$ cat config.mk
export PLATFORM = ihp-sg13g2
export DESIGN_NAME = ve32_column_combiner
export DESIGN_NICKNAME = d
export VERILOG_FILES = /design/src/rtl/ve32_pkg.sv /design/src/rtl/ve32_column_combiner.sv
export SDC_FILE = /design/constraint.sdc
export NUM_CORES = 1
export LEC_CHECK = 0
export ABC_CLOCK_PERIOD_IN_PS = 6410
export BUFFER_PORTS_ARGS = -buffer_cell sg13g2_buf_4
export CORE_MARGIN = 25
export CORE_UTILIZATION = 50
export DETAILED_ROUTE_END_ITERATION = 8
export PLACE_DENSITY = 0.75
export SLEW_MARGIN = 20
export SYNTH_ARGS = -nofsm -noshare
export SYNTH_HDL_FRONTEND = slang
export SYNTH_SLANG_ARGS = --single-unit
$ cat constraint.sdc
create_clock -name clk -period 6.41 [get_ports clk]
set_input_delay 1.282 -clock clk [delete_from_list [all_inputs] [get_ports clk]]
set_output_delay 1.282 -clock clk [all_outputs]
set_load 0.005 [all_outputs]
$ cat src/rtl/ve32_pkg.sv
// Shared parameters and state type for the ve32 column carry-resolve stage.
// Widths are sized for four 8-bit chunks feeding seven column sums.
package ve32_pkg;

    localparam int CHUNK_W = 8;
    localparam int NCOL    = 7;
    localparam int COL_W   = 18;
    localparam int CARRY_W = 11;
    localparam int PROD_W  = CHUNK_W * (NCOL + 1);
    localparam int CNT_W   = 3;

    typedef enum logic [1:0] {
        IDLE  = 2'd0,
        RUN   = 2'd1,
        FLUSH = 2'd2,
        DONE  = 2'd3
    } state_e;

endpackage

$ cat src/rtl/ve32_column_combiner.sv
// Sequential carry-resolve stage: ripples the carry through one column sum per
// cycle and presents the 64-bit product behind a valid/ready handshake.
module ve32_column_combiner
    import ve32_pkg::*;
(
    input  logic                     clk,
    input  logic                     rst,
    input  logic                     in_valid,
    output logic                     in_ready,
    input  logic [NCOL*COL_W-1:0]    cols,
    output logic                     out_valid,
    input  logic                     out_ready,
    output logic [PROD_W-1:0]        prod,
    output logic                     ovf,
    output logic                     busy
);

    state_e               state_q, state_d;
    logic [COL_W-1:0]     col_q [NCOL];
    logic [COL_W-1:0]     col_d [NCOL];
    logic [CARRY_W-1:0]   carry_q, carry_d;
    logic [CNT_W-1:0]     cnt_q, cnt_d;
    logic [PROD_W-1:0]    prod_q, prod_d;
    logic                 ovf_q, ovf_d;
    logic [COL_W:0]       step_sum;

    // One column plus the running carry; the extra bit keeps the full carry-out.
    assign step_sum = {1'b0, col_q[cnt_q]}
                    + {{(COL_W + 1 - CARRY_W){1'b0}}, carry_q};

    always_comb begin
        state_d = state_q;
        col_d   = col_q;
        carry_d = carry_q;
        cnt_d   = cnt_q;
        prod_d  = prod_q;
        ovf_d   = ovf_q;
        case (state_q)
            IDLE: begin
                if (in_valid) begin
                    for (int k = 0; k < NCOL; k++) begin
                        col_d[k] = cols[k*COL_W +: COL_W];
                    end
                    carry_d = '0;
                    cnt_d   = '0;
                    state_d = RUN;
                end
            end
            RUN: begin
                for (int k = 0; k < NCOL; k++) begin
                    if (cnt_q == CNT_W'(k)) begin
                        prod_d[k*CHUNK_W +: CHUNK_W] = step_sum[CHUNK_W-1:0];
                    end
                end
                carry_d = step_sum[COL_W:CHUNK_W];
                if (cnt_q == CNT_W'(NCOL - 1)) begin
                    state_d = FLUSH;
                end else begin
                    cnt_d = cnt_q + 1'b1;
                end
            end
            FLUSH: begin
                // Whatever carry remains above the top byte means the columns were illegal.
                prod_d[PROD_W-1 -: CHUNK_W] = carry_q[CHUNK_W-1:0];
                ovf_d   = |carry_q[CARRY_W-1:CHUNK_W];
                state_d = DONE;
            end
            DONE: begin
                if (out_ready) begin
                    state_d = IDLE;
                end
            end
            default: begin
                state_d = IDLE;
            end
        endcase
    end

    always_ff @(posedge clk or posedge rst) begin
        if (rst) begin
            state_q <= IDLE;
            for (int k = 0; k < NCOL; k++) begin
                col_q[k] <= '0;
            end
            carry_q <= '0;
            cnt_q   <= '0;
            prod_q  <= '0;
            ovf_q   <= 1'b0;
        end else begin
            state_q <= state_d;
            col_q   <= col_d;
            carry_q <= carry_d;
            cnt_q   <= cnt_d;
            prod_q  <= prod_d;
            ovf_q   <= ovf_d;
        end
    end

    assign in_ready  = (state_q == IDLE);
    assign out_valid = (state_q == DONE);
    assign busy      = (state_q == RUN) || (state_q == FLUSH);
    assign prod      = prod_q;
    assign ovf       = ovf_q;

endmodule

**Yosys cells after proc, flatten, opt, wreduce, memory -nomap -nowiden**

Cells that the tools add are included.

- Register bits: 207
- Input bits: 130

- Muxes and demuxes: 12
- $add $sub $neg: 2
- Bitwise gates (word level): 1
- $lt $le $gt $ge: 1
- Reductions and logical operators: 16
- Equal/unequal tests: 13

Operators by type and width:

| cell | number |
|---|---|
| binary-select mux 18 bit (select 3 bit) | 1 |
| two-way mux 18 bit | 2 |
| case mux 11 bit (2 select lines) | 1 |
| adder 18 x 11 -> 19 bit | 1 |
| AND reduction 2 bit | 9 |
| two-way mux 11 bit | 1 |
| == test 3 bit, second input constant | 3 |
| case mux 2 bit (4 select lines) | 1 |
| == test 3 x 2 -> 1 bit, second input constant | 2 |
| two-way mux 2 bit | 3 |
| two-way mux 3 bit | 2 |
| != test 2 bit, second input constant | 3 |
| case mux 3 bit (2 select lines) | 1 |
| AND reduction 3 bit | 2 |
| == test 2 bit, second input constant | 2 |
| greater-or-equal comparator 4 bit, second input constant | 1 |
| inverter 3 -> 4 bit | 1 |
| adder 3 x 1 -> 3 bit, second input constant | 1 |
| == test 3 x 1 -> 1 bit, second input constant | 1 |
| zero test 3 bit | 1 |
| OR reduction 3 bit | 1 |
| == test 2 x 1 -> 1 bit, second input constant | 1 |
| zero test 2 bit | 1 |
| != test 2 x 1 -> 1 bit, second input constant | 1 |
| 2 further kinds | 2 |

**Logic depth before layout (Yosys ltp)**

Gate-level depths: netlist of the first run.

- Depth in word-level cells: 6
- Gate-level depth with buffers: 14
- Mapped depth without buffers: 9

**Worst setup path before layout of the first run**

No wires, ideal clock.

- Path kind: input port to flip-flop
- From: input in_valid
- To: register col_q[25] (netlist bit)
- Path slack: 4.230 ns
- Cell stages on the path: 5
- Buffers on the path: 3
- Data arrival time: 2.058 ns
- Library setup time: 0.122 ns
- Cell sequence: nand2_1 buf_1 buf_1 buf_1 mux2_1

- Longest elaborated chain between the ends: 1

Ends and longest elaborated chain:

| what | RTL line | source |
|---|---|---|
| start, declared | ve32_column_combiner.sv:8 | `input logic in_valid,` |
| AND reduction 2 bit (no line) | n/a |  |
| end signal, assigned | ve32_column_combiner.sv:91 | `col_q <= col_d;` |
| end, declared | ve32_column_combiner.sv:19 | `logic [COL_W-1:0] col_q [NCOL];` |

No other way between the ends.
A chain may end at the register's enable or synchronous reset.

**Final worst setup path of the first run**

- From: register cnt_q[0]
- To: register carry_q[4]

- Longest elaborated chain between the ends: 6

Ends and longest elaborated chain:

| what | RTL line | source |
|---|---|---|
| start, declared | ve32_column_combiner.sv:22 | `logic [CNT_W-1:0] cnt_q, cnt_d;` |
| start signal, assigned | ve32_column_combiner.sv:93 | `cnt_q <= cnt_d;` |
| inverter 3 -> 4 bit (not written as such) | ve32_column_combiner.sv:28 | `assign step_sum = {1'b0, col_q[cnt_q]}` |
| binary-select mux 18 bit (select 3 bit) | ve32_column_combiner.sv:28 |  |
| two-way mux 18 bit (not written as such) (2 in a row) | ve32_column_combiner.sv:28 |  |
| adder 18 x 11 -> 19 bit | ve32_column_combiner.sv:29 | `+ {{(COL_W + 1 - CARRY_W){1'b0}}, carry_q};` |
| case mux 11 bit (2 select lines) | ve32_column_combiner.sv:38 | `case (state_q)` |
| end signal, assigned | ve32_column_combiner.sv:92 | `carry_q <= carry_d;` |
| end, declared | ve32_column_combiner.sv:21 | `logic [CARRY_W-1:0] carry_q, carry_d;` |

No other way between the ends. The select of a mux whose other input is x is not followed.

==> flow_metrics.env, run 1 <==
export IMPL_final_nets=1157
export IMPL_cp_start_kind="flip-flop"
export IMPL_cpMostUsedCell="buf_1"
export IMPL_ys_flop_type="dfrbpq_1"
export IMPL_ys_seq_area_share_pct=57.58
export IMPL_grt_usage_pct=8.252
export IMPL_routedWlPerCell_um=34.80
export IMPL_synthToLayoutAreaGrowth_pct=24.63
export IMPL_crit_required_ns=6.58
export IMPL_synth_seq_cells=207
export IMPL_whs_path_depth=2
export IMPL_whs_endpoint="prod[51]$_DFFE_PP0P_"
export IMPL_max_slew_margin_pct=81.16
export IMPL_setup_tns_final_ns=0
export IMPL_synth_area_um2=17610
export IMPL_num_antenna_cells=0
export IMPL_finalHoldViolCount=0
export IMPL_netlist_instances=765
export IMPL_fp_coreArea_um2=34670
export IMPL_setup_viol_count_final=0
export IMPL_synth_top_area_share_pct=57.58
export IMPL_dp_hpwl_um=28740
export IMPL_drv_fanout=0
export IMPL_taps=0
export IMPL_cp_slowest_stage_delay_ns=0.42
export IMPL_fin_crit_ns=2.809
export IMPL_synth_commonest_cells="207 x dfrbpq_1, 202 x mux2_1, 53 x nor2_1"
export IMPL_die_h_um=237.7
export IMPL_rsz0062_at_grt="no"
export IMPL_finClkSkew_ns=0.008365
export IMPL_portBuffers=197
export IMPL_drt_iter0_drc=263
export IMPL_fill_cells=1596
export IMPL_yosysUniqueCellTypes=33
export IMPL_vias_per_cell=6.211
export IMPL_postCtsSetupRepairBufs=0
export IMPL_first_pass_iters=4
export IMPL_synthesis_nets=895
export IMPL_status="finished, final reports clean"
export IMPL_r2r_cells=11
export IMPL_grt_max_degree=9
export IMPL_clkLatencyLatePin_ns=0.30
export IMPL_drt_total_wl_um=35780
export IMPL_rr_startpoint="cnt_q[0]$_DFFE_PP0P_"
export IMPL_place_area_um2=20560
export IMPL_ff_latch_area_um2=10140
export IMPL_slew_violations=0
export IMPL_cts_max_level=2
export IMPL_ys_warn_count=1
export IMPL_fin_util_pct=63.30
export IMPL_period_share_pct=43.82
export IMPL_cp_data_arrival_time_ns=2.98
export IMPL_fmax_mhz=356.0
export IMPL_path_buf_inv=3
export IMPL_layout_drive_gt1_share_pct=22.67
export IMPL_gp_congestion=0.5608
export IMPL_cts_clk_slew_worst_paths_ns=0.03
export IMPL_cts_made_buffers=31
export IMPL_postCtsHoldBufs=0
export IMPL_path_cells="buf_1 -> buf_1 -> mux4_1 -> a22oi_1 -> nand4_1 -> and3_2 -> o21ai_1 -> and4_1 -> buf_1 -> xnor2_1 -> o21ai_1"
export IMPL_cts_resized=0
export IMPL_cp_max_fo=8
export IMPL_antenna_found_initial=0
export IMPL_netlist_top_cells_area="dfrbpq_1 58%, mux2_1 21%, mux4_1 3.9%"
export IMPL_path_class="reg -> reg"
export IMPL_yosys_area_top_type="dfrbpq_1"
export IMPL_min_from="prod[51]$_DFFE_PP0P_"
export IMPL_num_io_pins=198
export IMPL_grt_pass1_wl_um=53660
export IMPL_gr_total_overflow=0
export IMPL_worst_path_max_delay_cell="mux4_1"
export IMPL_clock_tree_root_cell="buf_8"
export IMPL_clock_sinks=207
export IMPL_synth_avg_cell_area_um2=23.02
export IMPL_grt_pass1_vias=7115
export IMPL_cp_top_family="buffers and inverters"
export IMPL_rrSetupSlack_ns=3.60
export IMPL_cp_end_kind="flip-flop"
export IMPL_ant_nets=0
export IMPL_multiInputGateArea_um2=6831
export IMPL_tightest_slew_ns=0.4724
export IMPL_num_vias=6385
export IMPL_min_path_type="reg -> reg"
export IMPL_die_area_um2=56490
export IMPL_tritoncts="built"
export IMPL_holdWs_ns=0.2847
export IMPL_rows=49
export IMPL_initial_core_util_pct=50.79
export IMPL_die_width_um=237.7
export IMPL_final_area_um2=21950
export IMPL_clk_path_buf_depth=3
export IMPL_r2r_end="carry_q[4]$_DFFE_PP0P_"
export IMPL_drc=0
export IMPL_yosysMostFrequentCell="dfrbpq_1"
export IMPL_maxCapViolations=0
-- stage by stage --
| step | cells | setup slack (ns) |
|---|---|---|
| floorplan | 765 | 1.413 |
| global placement | 994 | 3.395 |
| detailed placement | 994 | 3.328 |
| CTS | 1028 | 3.570 |
| global route | 1028 | 3.398 |
| finish | 1028 | 3.601 |
-- cell families after synthesis --
logic type | Yosys count | synth area share (%)
buffers and inverters | 73 | 3.627
xor gates and xnor gates | 21 | 1.731
and+or+nand+nor | 155 | 7.398
muxes | 220 | 24.71
AOI/OAI and AO/OA | 89 | 4.952
DFF | 207 | 57.58
-- registers in the layout (all words and copies together) (netlist names) --
signal,flops
col_q,126
ovf,1
carry_q,11
cnt_q,3
state_q,2
prod,64
-- layout make-up --
type | count | share of cell area, %
inverter | 21 | 0.5208
clock buffer | 33 | 6.324
clock inverter | 1 | 0.02480
timing repair buffer | 281 | 15.81
multi-input combinational | 485 | 31.12
sequential | 207 | 46.20
-- worst register-to-register path, delay by kind of cell, from the launching register on --
kind | cells | stage delay (ns)
buffers and inverters | 3 | 0.86
and+or+nand+nor | 3 | 0.64
muxes | 1 | 0.42
DFF | 1 | 0.32
AOI/OAI and AO/OA | 3 | 0.32
xor gates and xnor gates | 1 | 0.12
-- worst max-delay path by stage --
stage                         start                     end  cells after the start
6_report       cnt_q[0]$_DFFE_PP0P_  carry_q[4]$_DFFE_PP0P_                     11
3_3_place_gp                    rst   col_q[56]$_DFFE_PP0P_                      8
5_1_grt        cnt_q[0]$_DFFE_PP0P_  carry_q[3]$_DFFE_PP0P_                     11
2_1_floorplan                   rst  carry_q[0]$_DFFE_PP0P_                      1
3_5_place_dp                    rst   col_q[38]$_DFFE_PP0P_                      8
4_1_cts        cnt_q[0]$_DFFE_PP0P_  carry_q[3]$_DFFE_PP0P_                     11
-- placed cells by master (no fill, tap or decap) --
| cell type | instances |
|---|---|
| buf_4 | 197 |
| buf_16 | 28 |
| and4_1 | 1 |
| mux2_1 | 202 |
| a21oi_2 | 1 |
| mux4_1 | 18 |
| nand3_1 | 10 |
| and3_2 | 1 |
| o21ai_1 | 29 |
| dfrbpq_1 | 207 |
| and3_1 | 2 |
| nor4_1 | 4 |
| xor2_1 | 6 |
| xnor2_1 | 15 |
| buf_8 | 5 |
| nor2b_1 | 17 |
| buf_1 | 84 |
| a21o_1 | 7 |
| a221oi_1 | 1 |
| nand4_1 | 6 |
| or2_1 | 5 |
| nor3_1 | 9 |
| nor2_1 | 53 |
| nand3b_1 | 1 |
| nand2b_1 | 7 |
| nand2_1 | 29 |
| and2_1 | 8 |
| nand2_2 | 1 |
| a21oi_1 | 35 |
| inv_1 | 22 |
| a22oi_1 | 16 |
| or4_1 | 1 |
-- routing by layer --
layer | vias up | track usage, % | wire length [um]
Metal5 | - | 0 | 0
Metal2 | 2916 | 18.47 | 17800
Metal1 | 3417 | - | -
Metal3 | 52 | 14.84 | 17680
Metal4 | 0 | 0 | 299
Power of run 1 is left out: the tool's default activity adds up to more than one toggle a clock period on the data nets, which glitch-free logic cannot reach.
==> inputs of run 2 (changes only) <==
ABC_AREA = 1   (was not set)
ABC_CLOCK_PERIOD_IN_PS = 2700   (was 6410)
clock period = 2.7 ns   (was 6.41 ns; I/O delays follow)
==> run 2 against run 1 <==
Non-clock buffer count up 10. Design area is 3.2% lower. Critical endpoint is now carry_q[7]$_DFFE_PP0P_. Highest routed layer is now Metal5. Utilization up 2.5 points. Setup slack worse by 3.3 ns. Synthesized area decreased by 5.5%.
==> flow_metrics.env, run 2 <==
export IMPL_rsz0062_at_grt="no"
export IMPL_min_path_type="reg -> reg"
export IMPL_yosysUniqueCellTypes=30
export IMPL_fin_crit_ns=2.434
export IMPL_clock_tree_root_cell="buf_8"
export IMPL_path_cells="nor2_2 -> buf_1 -> buf_1 -> buf_1 -> a221oi_1 -> a21o_1 -> nand2_1 -> nor2b_1 -> nor2b_1 -> nand3_1 -> nand2_2 -> nand2_2 -> nand2_2 -> nand3_1 -> nor3_1 -> nor2_1 -> nand2_2 -> nand2_2"
export IMPL_grt_pass1_vias=7317
export IMPL_grt_max_degree=9
export IMPL_final_nets=1230
export IMPL_postCtsHoldBufs=0
export IMPL_clkLatencyLatePin_ns=0.30
export IMPL_portBuffers=197
export IMPL_period_share_pct=90.15
export IMPL_yosysMostFrequentCell="dfrbpq_1"
export IMPL_ys_flop_type="dfrbpq_1"
export IMPL_cp_max_fo=8
export IMPL_worst_path_max_delay_cell="dfrbpq_1"
export IMPL_slew_violations=0
export IMPL_synth_area_um2=16650
export IMPL_fmax_mhz=410.8
export IMPL_fill_cells=1501
export IMPL_cts_max_level=2
export IMPL_holdWs_ns=0.2892
export IMPL_cts_made_buffers=31
export IMPL_synthToLayoutAreaGrowth_pct=27.63
export IMPL_synth_commonest_cells="207 x dfrbpq_1, 126 x mux2_1, 114 x nand2_1"
export IMPL_whs_path_depth=2
export IMPL_num_antenna_cells=0
export IMPL_cp_end_kind="flip-flop"
export IMPL_cp_data_arrival_time_ns=2.61
export IMPL_placed_cells=1067
export IMPL_drv_fanout=0
export IMPL_gp_congestion=0.5574
export IMPL_dp_hpwl_um=29730
export IMPL_ir_worst_vdd_v=0.009407
export IMPL_yosys_area_top_type="dfrbpq_1"
export IMPL_grt_usage_pct=8.868
export IMPL_layout_drive_gt1_share_pct=23.80
export IMPL_drc=0
export IMPL_die_h_um=232.5
export IMPL_gr_total_overflow=0
export IMPL_die_area_um2=54050
export IMPL_largest_register_ffs=126
export IMPL_cts_clk_slew_worst_paths_ns=0.03
export IMPL_postCtsSetupRepairBufs=0
export IMPL_num_vias=6935
export IMPL_grt_pass1_wl_um=54740
export IMPL_crit_required_ns=2.88
export IMPL_netlist_top_cells_area="dfrbpq_1 61%, mux2_1 14%, nand2_1 5.0%"
export IMPL_maxCapViolations=0
export IMPL_final_area_um2=21250
export IMPL_initial_core_util_pct=51.52
export IMPL_cp_slowest_stage_delay_ns=0.24
export IMPL_synthesis_nets=946
export IMPL_die_width_um=232.5
export IMPL_synth_avg_cell_area_um2=20.41
export IMPL_ant_nets=0
export IMPL_rows=47
export IMPL_path_class="reg -> reg"
export IMPL_status="finished, final reports clean"
export IMPL_first_pass_iters=5
export IMPL_finalHoldViolCount=0
export IMPL_place_area_um2=19860
export IMPL_clk_path_buf_depth=3
export IMPL_tightest_slew_ns=0.5790
export IMPL_finClkSkew_ns=0.008941
export IMPL_drt_total_wl_um=36870
export IMPL_synth_top_area_share_pct=60.91
export IMPL_tritoncts="built"
export IMPL_layout_common_cells="207 x dfrbpq_1, 197 x buf_4, 126 x mux2_1, 114 x nand2_1, 89 x buf_1"
export IMPL_setup_tns_final_ns=0
export IMPL_cp_start_kind="flip-flop"
export IMPL_ys_seq_area_share_pct=60.91
export IMPL_top_register="col_q"
export IMPL_drt_iter0_drc=368
export IMPL_layout_commonest_cell="dfrbpq_1"
export IMPL_vias_per_cell=6.299
export IMPL_r2r_cells=18
export IMPL_antenna_found_initial=0
export IMPL_max_slew_margin_pct=76.91
export IMPL_clock_sinks=207
export IMPL_cpMostUsedCell="nand2_2"
export IMPL_taps=0
export IMPL_routedWlPerCell_um=33.49
export IMPL_setup_viol_count_final=0
export IMPL_num_io_pins=198
export IMPL_netlist_instances=816
export IMPL_ys_warn_count=1
export IMPL_synth_seq_cells=207
export IMPL_cts_resized=0
export IMPL_p_leak_nw=874.7
export IMPL_fp_coreArea_um2=32320
export IMPL_stdcell_count=1101
export IMPL_p_per_area_nw_per_um2=643.2
## run 2: cell count changes in the layout (fill, tap and decap cells not counted), moves of 10 or more
cell,previous run,this run
nand2_1,29,114
mux2_1,202,126
o21ai_1,29,65
a22oi_1,16,37
mux4_1,18,0
nand2_2,1,17
inv_1,22,34
a21oi_1,35,46
a221oi_1,1,11
nand3_1,10,20
## run 2: report_power, final
group          switching, mW  internal (mW)
clock                  0.855           1.63
sequential             0.610           6.24
combinational           2.33           2.00
## run 2: kinds of logic after synthesis
kind of cell	synth area share, %
buffers and inverters	3.335
xor gates and xnor gates	0.8718
muxes	13.73
and+or+nand+nor	11.19
DFF	60.91
AOI/OAI and AO/OA	9.963
## run 2: final cells by class
class	instances	area [um2]	area share [%]
Inverter	37	212.3	0.9989
Multi-Input combinational cell	532	5955	28.02
Clock buffer	33	1388	6.531
Timing Repair Buffer	291	3551	16.71
Clock inverter	1	5.443	0.02561
Sequential cell	207	10140	47.72
## run 2: path summary, 6_finish.rpt
| check | to | from | slack (ns) |
|---|---|---|---|
| max | carry_q[7]$_DFFE_PP0P_ | cnt_q[0]$_DFFE_PP0P_ | 0.27 |
| max reg2reg | carry_q[7]$_DFFE_PP0P_ | cnt_q[0]$_DFFE_PP0P_ | 0.27 |
| min | prod[17]$_DFFE_PP0P_ | prod[17]$_DFFE_PP0P_ | 0.29 |
| min in group asynchronous | col_q[47]$_DFFE_PP0P_ | rst | 0.51 |
| min reg2reg | prod[17]$_DFFE_PP0P_ | prod[17]$_DFFE_PP0P_ | 0.29 |
| max in group asynchronous | prod[2]$_DFFE_PP0P_ | rst | 1.40 |
## run 2: worst max-delay path, delay by kind of cell (launching register included)
family	cells	cell delay, ns
AO/OA/AOI/OAI	2	0.26
buffers and inverters	3	0.58
AND/OR/NAND/NOR	13	1.21
flip-flops	1	0.24
## run 2: layer usage
metal	global-route usage (%)	up-vias	wire length [um]
Metal5	0	-	10
Metal4	0.1120	2	912
Metal3	14.16	150	16310
Metal2	22.02	3202	19640
Metal1	-	3581	-
## run 2: metrics by stage
stage | power (mW) | util [%] | worst slack (ns)
2_1_floorplan | 9.419 | - | 0.1723
3_3_place_gp | 11.11 | 61.44 | 0.4644
3_5_place_dp | 11.21 | 61.44 | 0.3605
4_1_cts | 13.72 | 65.76 | 0.3062
5_1_grt | 14.35 | 65.76 | 0.08010
6_report | 13.67 | 65.76 | 0.2659
Power figures use the tool's default switching activity.
==> inputs of run 3 (changes only) <==
ABC_CLOCK_PERIOD_IN_PS = 2300   (was 2700)
REMOVE_ABC_BUFFERS = 1   (was not set)
clock period = 2.3 ns   (was 2.7 ns; I/O delays follow)
==> run 3 against run 2 <==
Power grew 18%. Combinational power increased by 19%. Global-route usage hardly changed. Flip-flop and latch count unchanged. Non-clock buffer count increased by 16. Sequential share of layout area decreased by 0.37 points. Cell count grew 1.5%. Clock-buffer cell count unchanged. Design area rose by 0.81%. Worst hold slack better by 0.0012 ns. Clock skew decreased by 0.0032 ns. Register-to-register slack worse by 0.13 ns. Highest routed layer is now Metal4.
==> flow_metrics.env, run 3 (synthesized netlist as in run 2, its figures left out) <==
export IMPL_num_antenna_cells=0
export IMPL_largest_register_ffs=126
export IMPL_grt_usage_pct=8.897
export IMPL_period_share_pct=94.28
export IMPL_clock_tree_root_cell="buf_8"
export IMPL_drv_fanout=0
export IMPL_total_power_mw=16.11
export IMPL_crit_end="carry_q[7]$_DFFE_PP0P_"
export IMPL_grt_max_degree=9
export IMPL_drc=0
export IMPL_cts_made_buffers=31
export IMPL_num_vias=6892
export IMPL_die_area_um2=54050
export IMPL_synthToLayoutAreaGrowth_pct=28.67
export IMPL_p_leak_nw=863.0
export IMPL_ff_latch_area_um2=10140
export IMPL_route_top_layer_used="Metal4"
export IMPL_tightest_slew_ns=0.4428
export IMPL_ir_worst_vdd_v=0.01395
export IMPL_holdWs_ns=0.2905
export IMPL_grt_pass1_wl_um=54920
export IMPL_portBuffers=197
export IMPL_status="finished, final reports clean"
export IMPL_finClkSkew_ns=0.005738
export IMPL_layout_commonest_cell="dfrbpq_1"
export IMPL_multiInputGateArea_um2=5966
export IMPL_cts_clk_slew_worst_paths_ns=0.03
export IMPL_fill_cells=1498
export IMPL_routedWlPerCell_um=33.03
export IMPL_tritoncts="built"
export IMPL_rr_startpoint="cnt_q[0]$_DFFE_PP0P_"
export IMPL_wl_metal3_um=17630
export IMPL_wirelength_metal2_um=18340
export IMPL_cp_startpoint="cnt_q[0]$_DFFE_PP0P_"
export IMPL_metal4WireLength_um=925
export IMPL_cts_max_level=2
export IMPL_drt_iter0_drc=352
export IMPL_rows=47
export IMPL_slew_violations=0
export IMPL_taps=0
export IMPL_p_per_area_nw_per_um2=752.1
export IMPL_layout_common_cells="205 x dfrbpq_1, 197 x buf_4, 126 x mux2_1, 114 x nand2_1, 92 x buf_1"
export IMPL_setup_tns_final_ns=0
export IMPL_drt_total_wl_um=36890
export IMPL_num_io_pins=198
export IMPL_cp_max_fo=6
export IMPL_path_class="reg -> reg"
export IMPL_max_slew_margin_pct=82.34
export IMPL_cp_start_kind="flip-flop"
export IMPL_finalHoldViolCount=0
export IMPL_layout_drive_gt1_share_pct=25.16
export IMPL_die_width_um=232.5
export IMPL_gr_total_overflow=0
export IMPL_initial_core_util_pct=51.52
export IMPL_dp_hpwl_um=29930
export IMPL_first_pass_iters=4
export IMPL_fmax_mhz=461.2
export IMPL_ant_nets=0
export IMPL_fp_coreArea_um2=32320
export IMPL_top_register="col_q"
export IMPL_setup_viol_count_final=0
export IMPL_clock_sinks=207
export IMPL_rrSetupSlack_ns=0.13
export IMPL_maxCapViolations=0
export IMPL_gp_congestion=0.5487
export IMPL_min_path_type="reg -> reg"
export IMPL_cp_data_arrival_time_ns=2.35
export IMPL_vias_per_cell=6.170
export IMPL_clkLatencyLatePin_ns=0.30
export IMPL_grt_pass1_vias=7430
export IMPL_antenna_found_initial=0
export IMPL_crit_required_ns=2.49
export IMPL_place_area_um2=19930
export IMPL_r2r_end="carry_q[7]$_DFFE_PP0P_"
export IMPL_postCtsHoldBufs=0
export IMPL_r2r_cells=23
export IMPL_die_h_um=232.5
export IMPL_clk_path_buf_depth=3
export IMPL_cp_end_kind="flip-flop"
export IMPL_final_area_um2=21420
export IMPL_final_nets=1246
export IMPL_fin_crit_ns=2.168
-- run 3: changes by cell type in the layout (fill, tap and decap cells not counted), sizes merged --
cell and delta:
buf +16
-- run 3: layout make-up --
class | instances | area share (%)
sequential | 207 | 47.35
clock inverter | 1 | 0.02541
timing repair buffer | 307 | 17.29
inverter | 37 | 1.008
multi-input combinational | 532 | 27.85
clock buffer | 33 | 6.479
-- run 3: worst max-delay path: stages, from the launching register on --
cell and delay, ns:
dfrbpq_2 0.22, nor2_2 0.11, buf_1 0.12, inv_4 0.04, nor2b_2 0.04, nor2_1 0.04
nand2_2 0.04, nand3_1 0.14, o21ai_1 0.21, nand2_2 0.10, nand2_2 0.05, nand3_1 0.10
nand2_2 0.07, nand2_2 0.06, nand2_2 0.04, nand3_1 0.08, nand2_2 0.06, nand2_2 0.07
nand2_2 0.06, nand3_1 0.16, nor3_2 0.10, nor2_1 0.07, nand2_2 0.04, nand2_2 0.04
-- run 3: per-stage QoR --
step	utilization [%]	worst slack, ns	instances
after detailed placement	61.66	-0.001303	1075
after global routing	66.29	-0.002350	1117
after global placement	61.66	0.1618	1075
after CTS	66.03	0.009160	1111
final	66.29	0.1315	1117
after floorplan	-	-1.875	776
-- run 3: timing repair --
item	CTS	global route
pin swaps	1	3
setup buffers	2	6
hold endpoints to repair	0	0
endpoints found under the setup margin	1	7
resized for setup	2	10
gates cloned	0	0
-- run 3: routing by layer --
metal / up-vias / GRT usage [%]
Metal1: 3595 / -
Metal2: 3161 / 20.45
Metal3: 136 / 15.42
Metal4: 0 / 0.2160
Metal5: - / 0
-- run 3: worst min path at each step --
stage,from,to,slack [ns],depth (start not counted)
detailed placement,prod[43]$_DFFE_PP0P_,prod[43]$_DFFE_PP0P_,0.28,2
floorplan,carry_q[3]$_DFFE_PP0P_,carry_q[3]$_DFFE_PP0P_,0.27,2
global route,prod[10]$_DFFE_PP0P_,prod[10]$_DFFE_PP0P_,0.31,2
global placement,prod[21]$_DFFE_PP0P_,prod[21]$_DFFE_PP0P_,0.28,2
finish,prod[42]$_DFFE_PP0P_,prod[42]$_DFFE_PP0P_,0.29,2
CTS,prod[43]$_DFFE_PP0P_,prod[43]$_DFFE_PP0P_,0.29,2
-- run 3: where the power goes --
group          total [mW]  switching (mW)  internal, mW
registers            8.05           0.720          7.33
clock network        2.92            1.00          1.92
logic                5.14            2.71          2.43
total                16.1            4.44          11.7
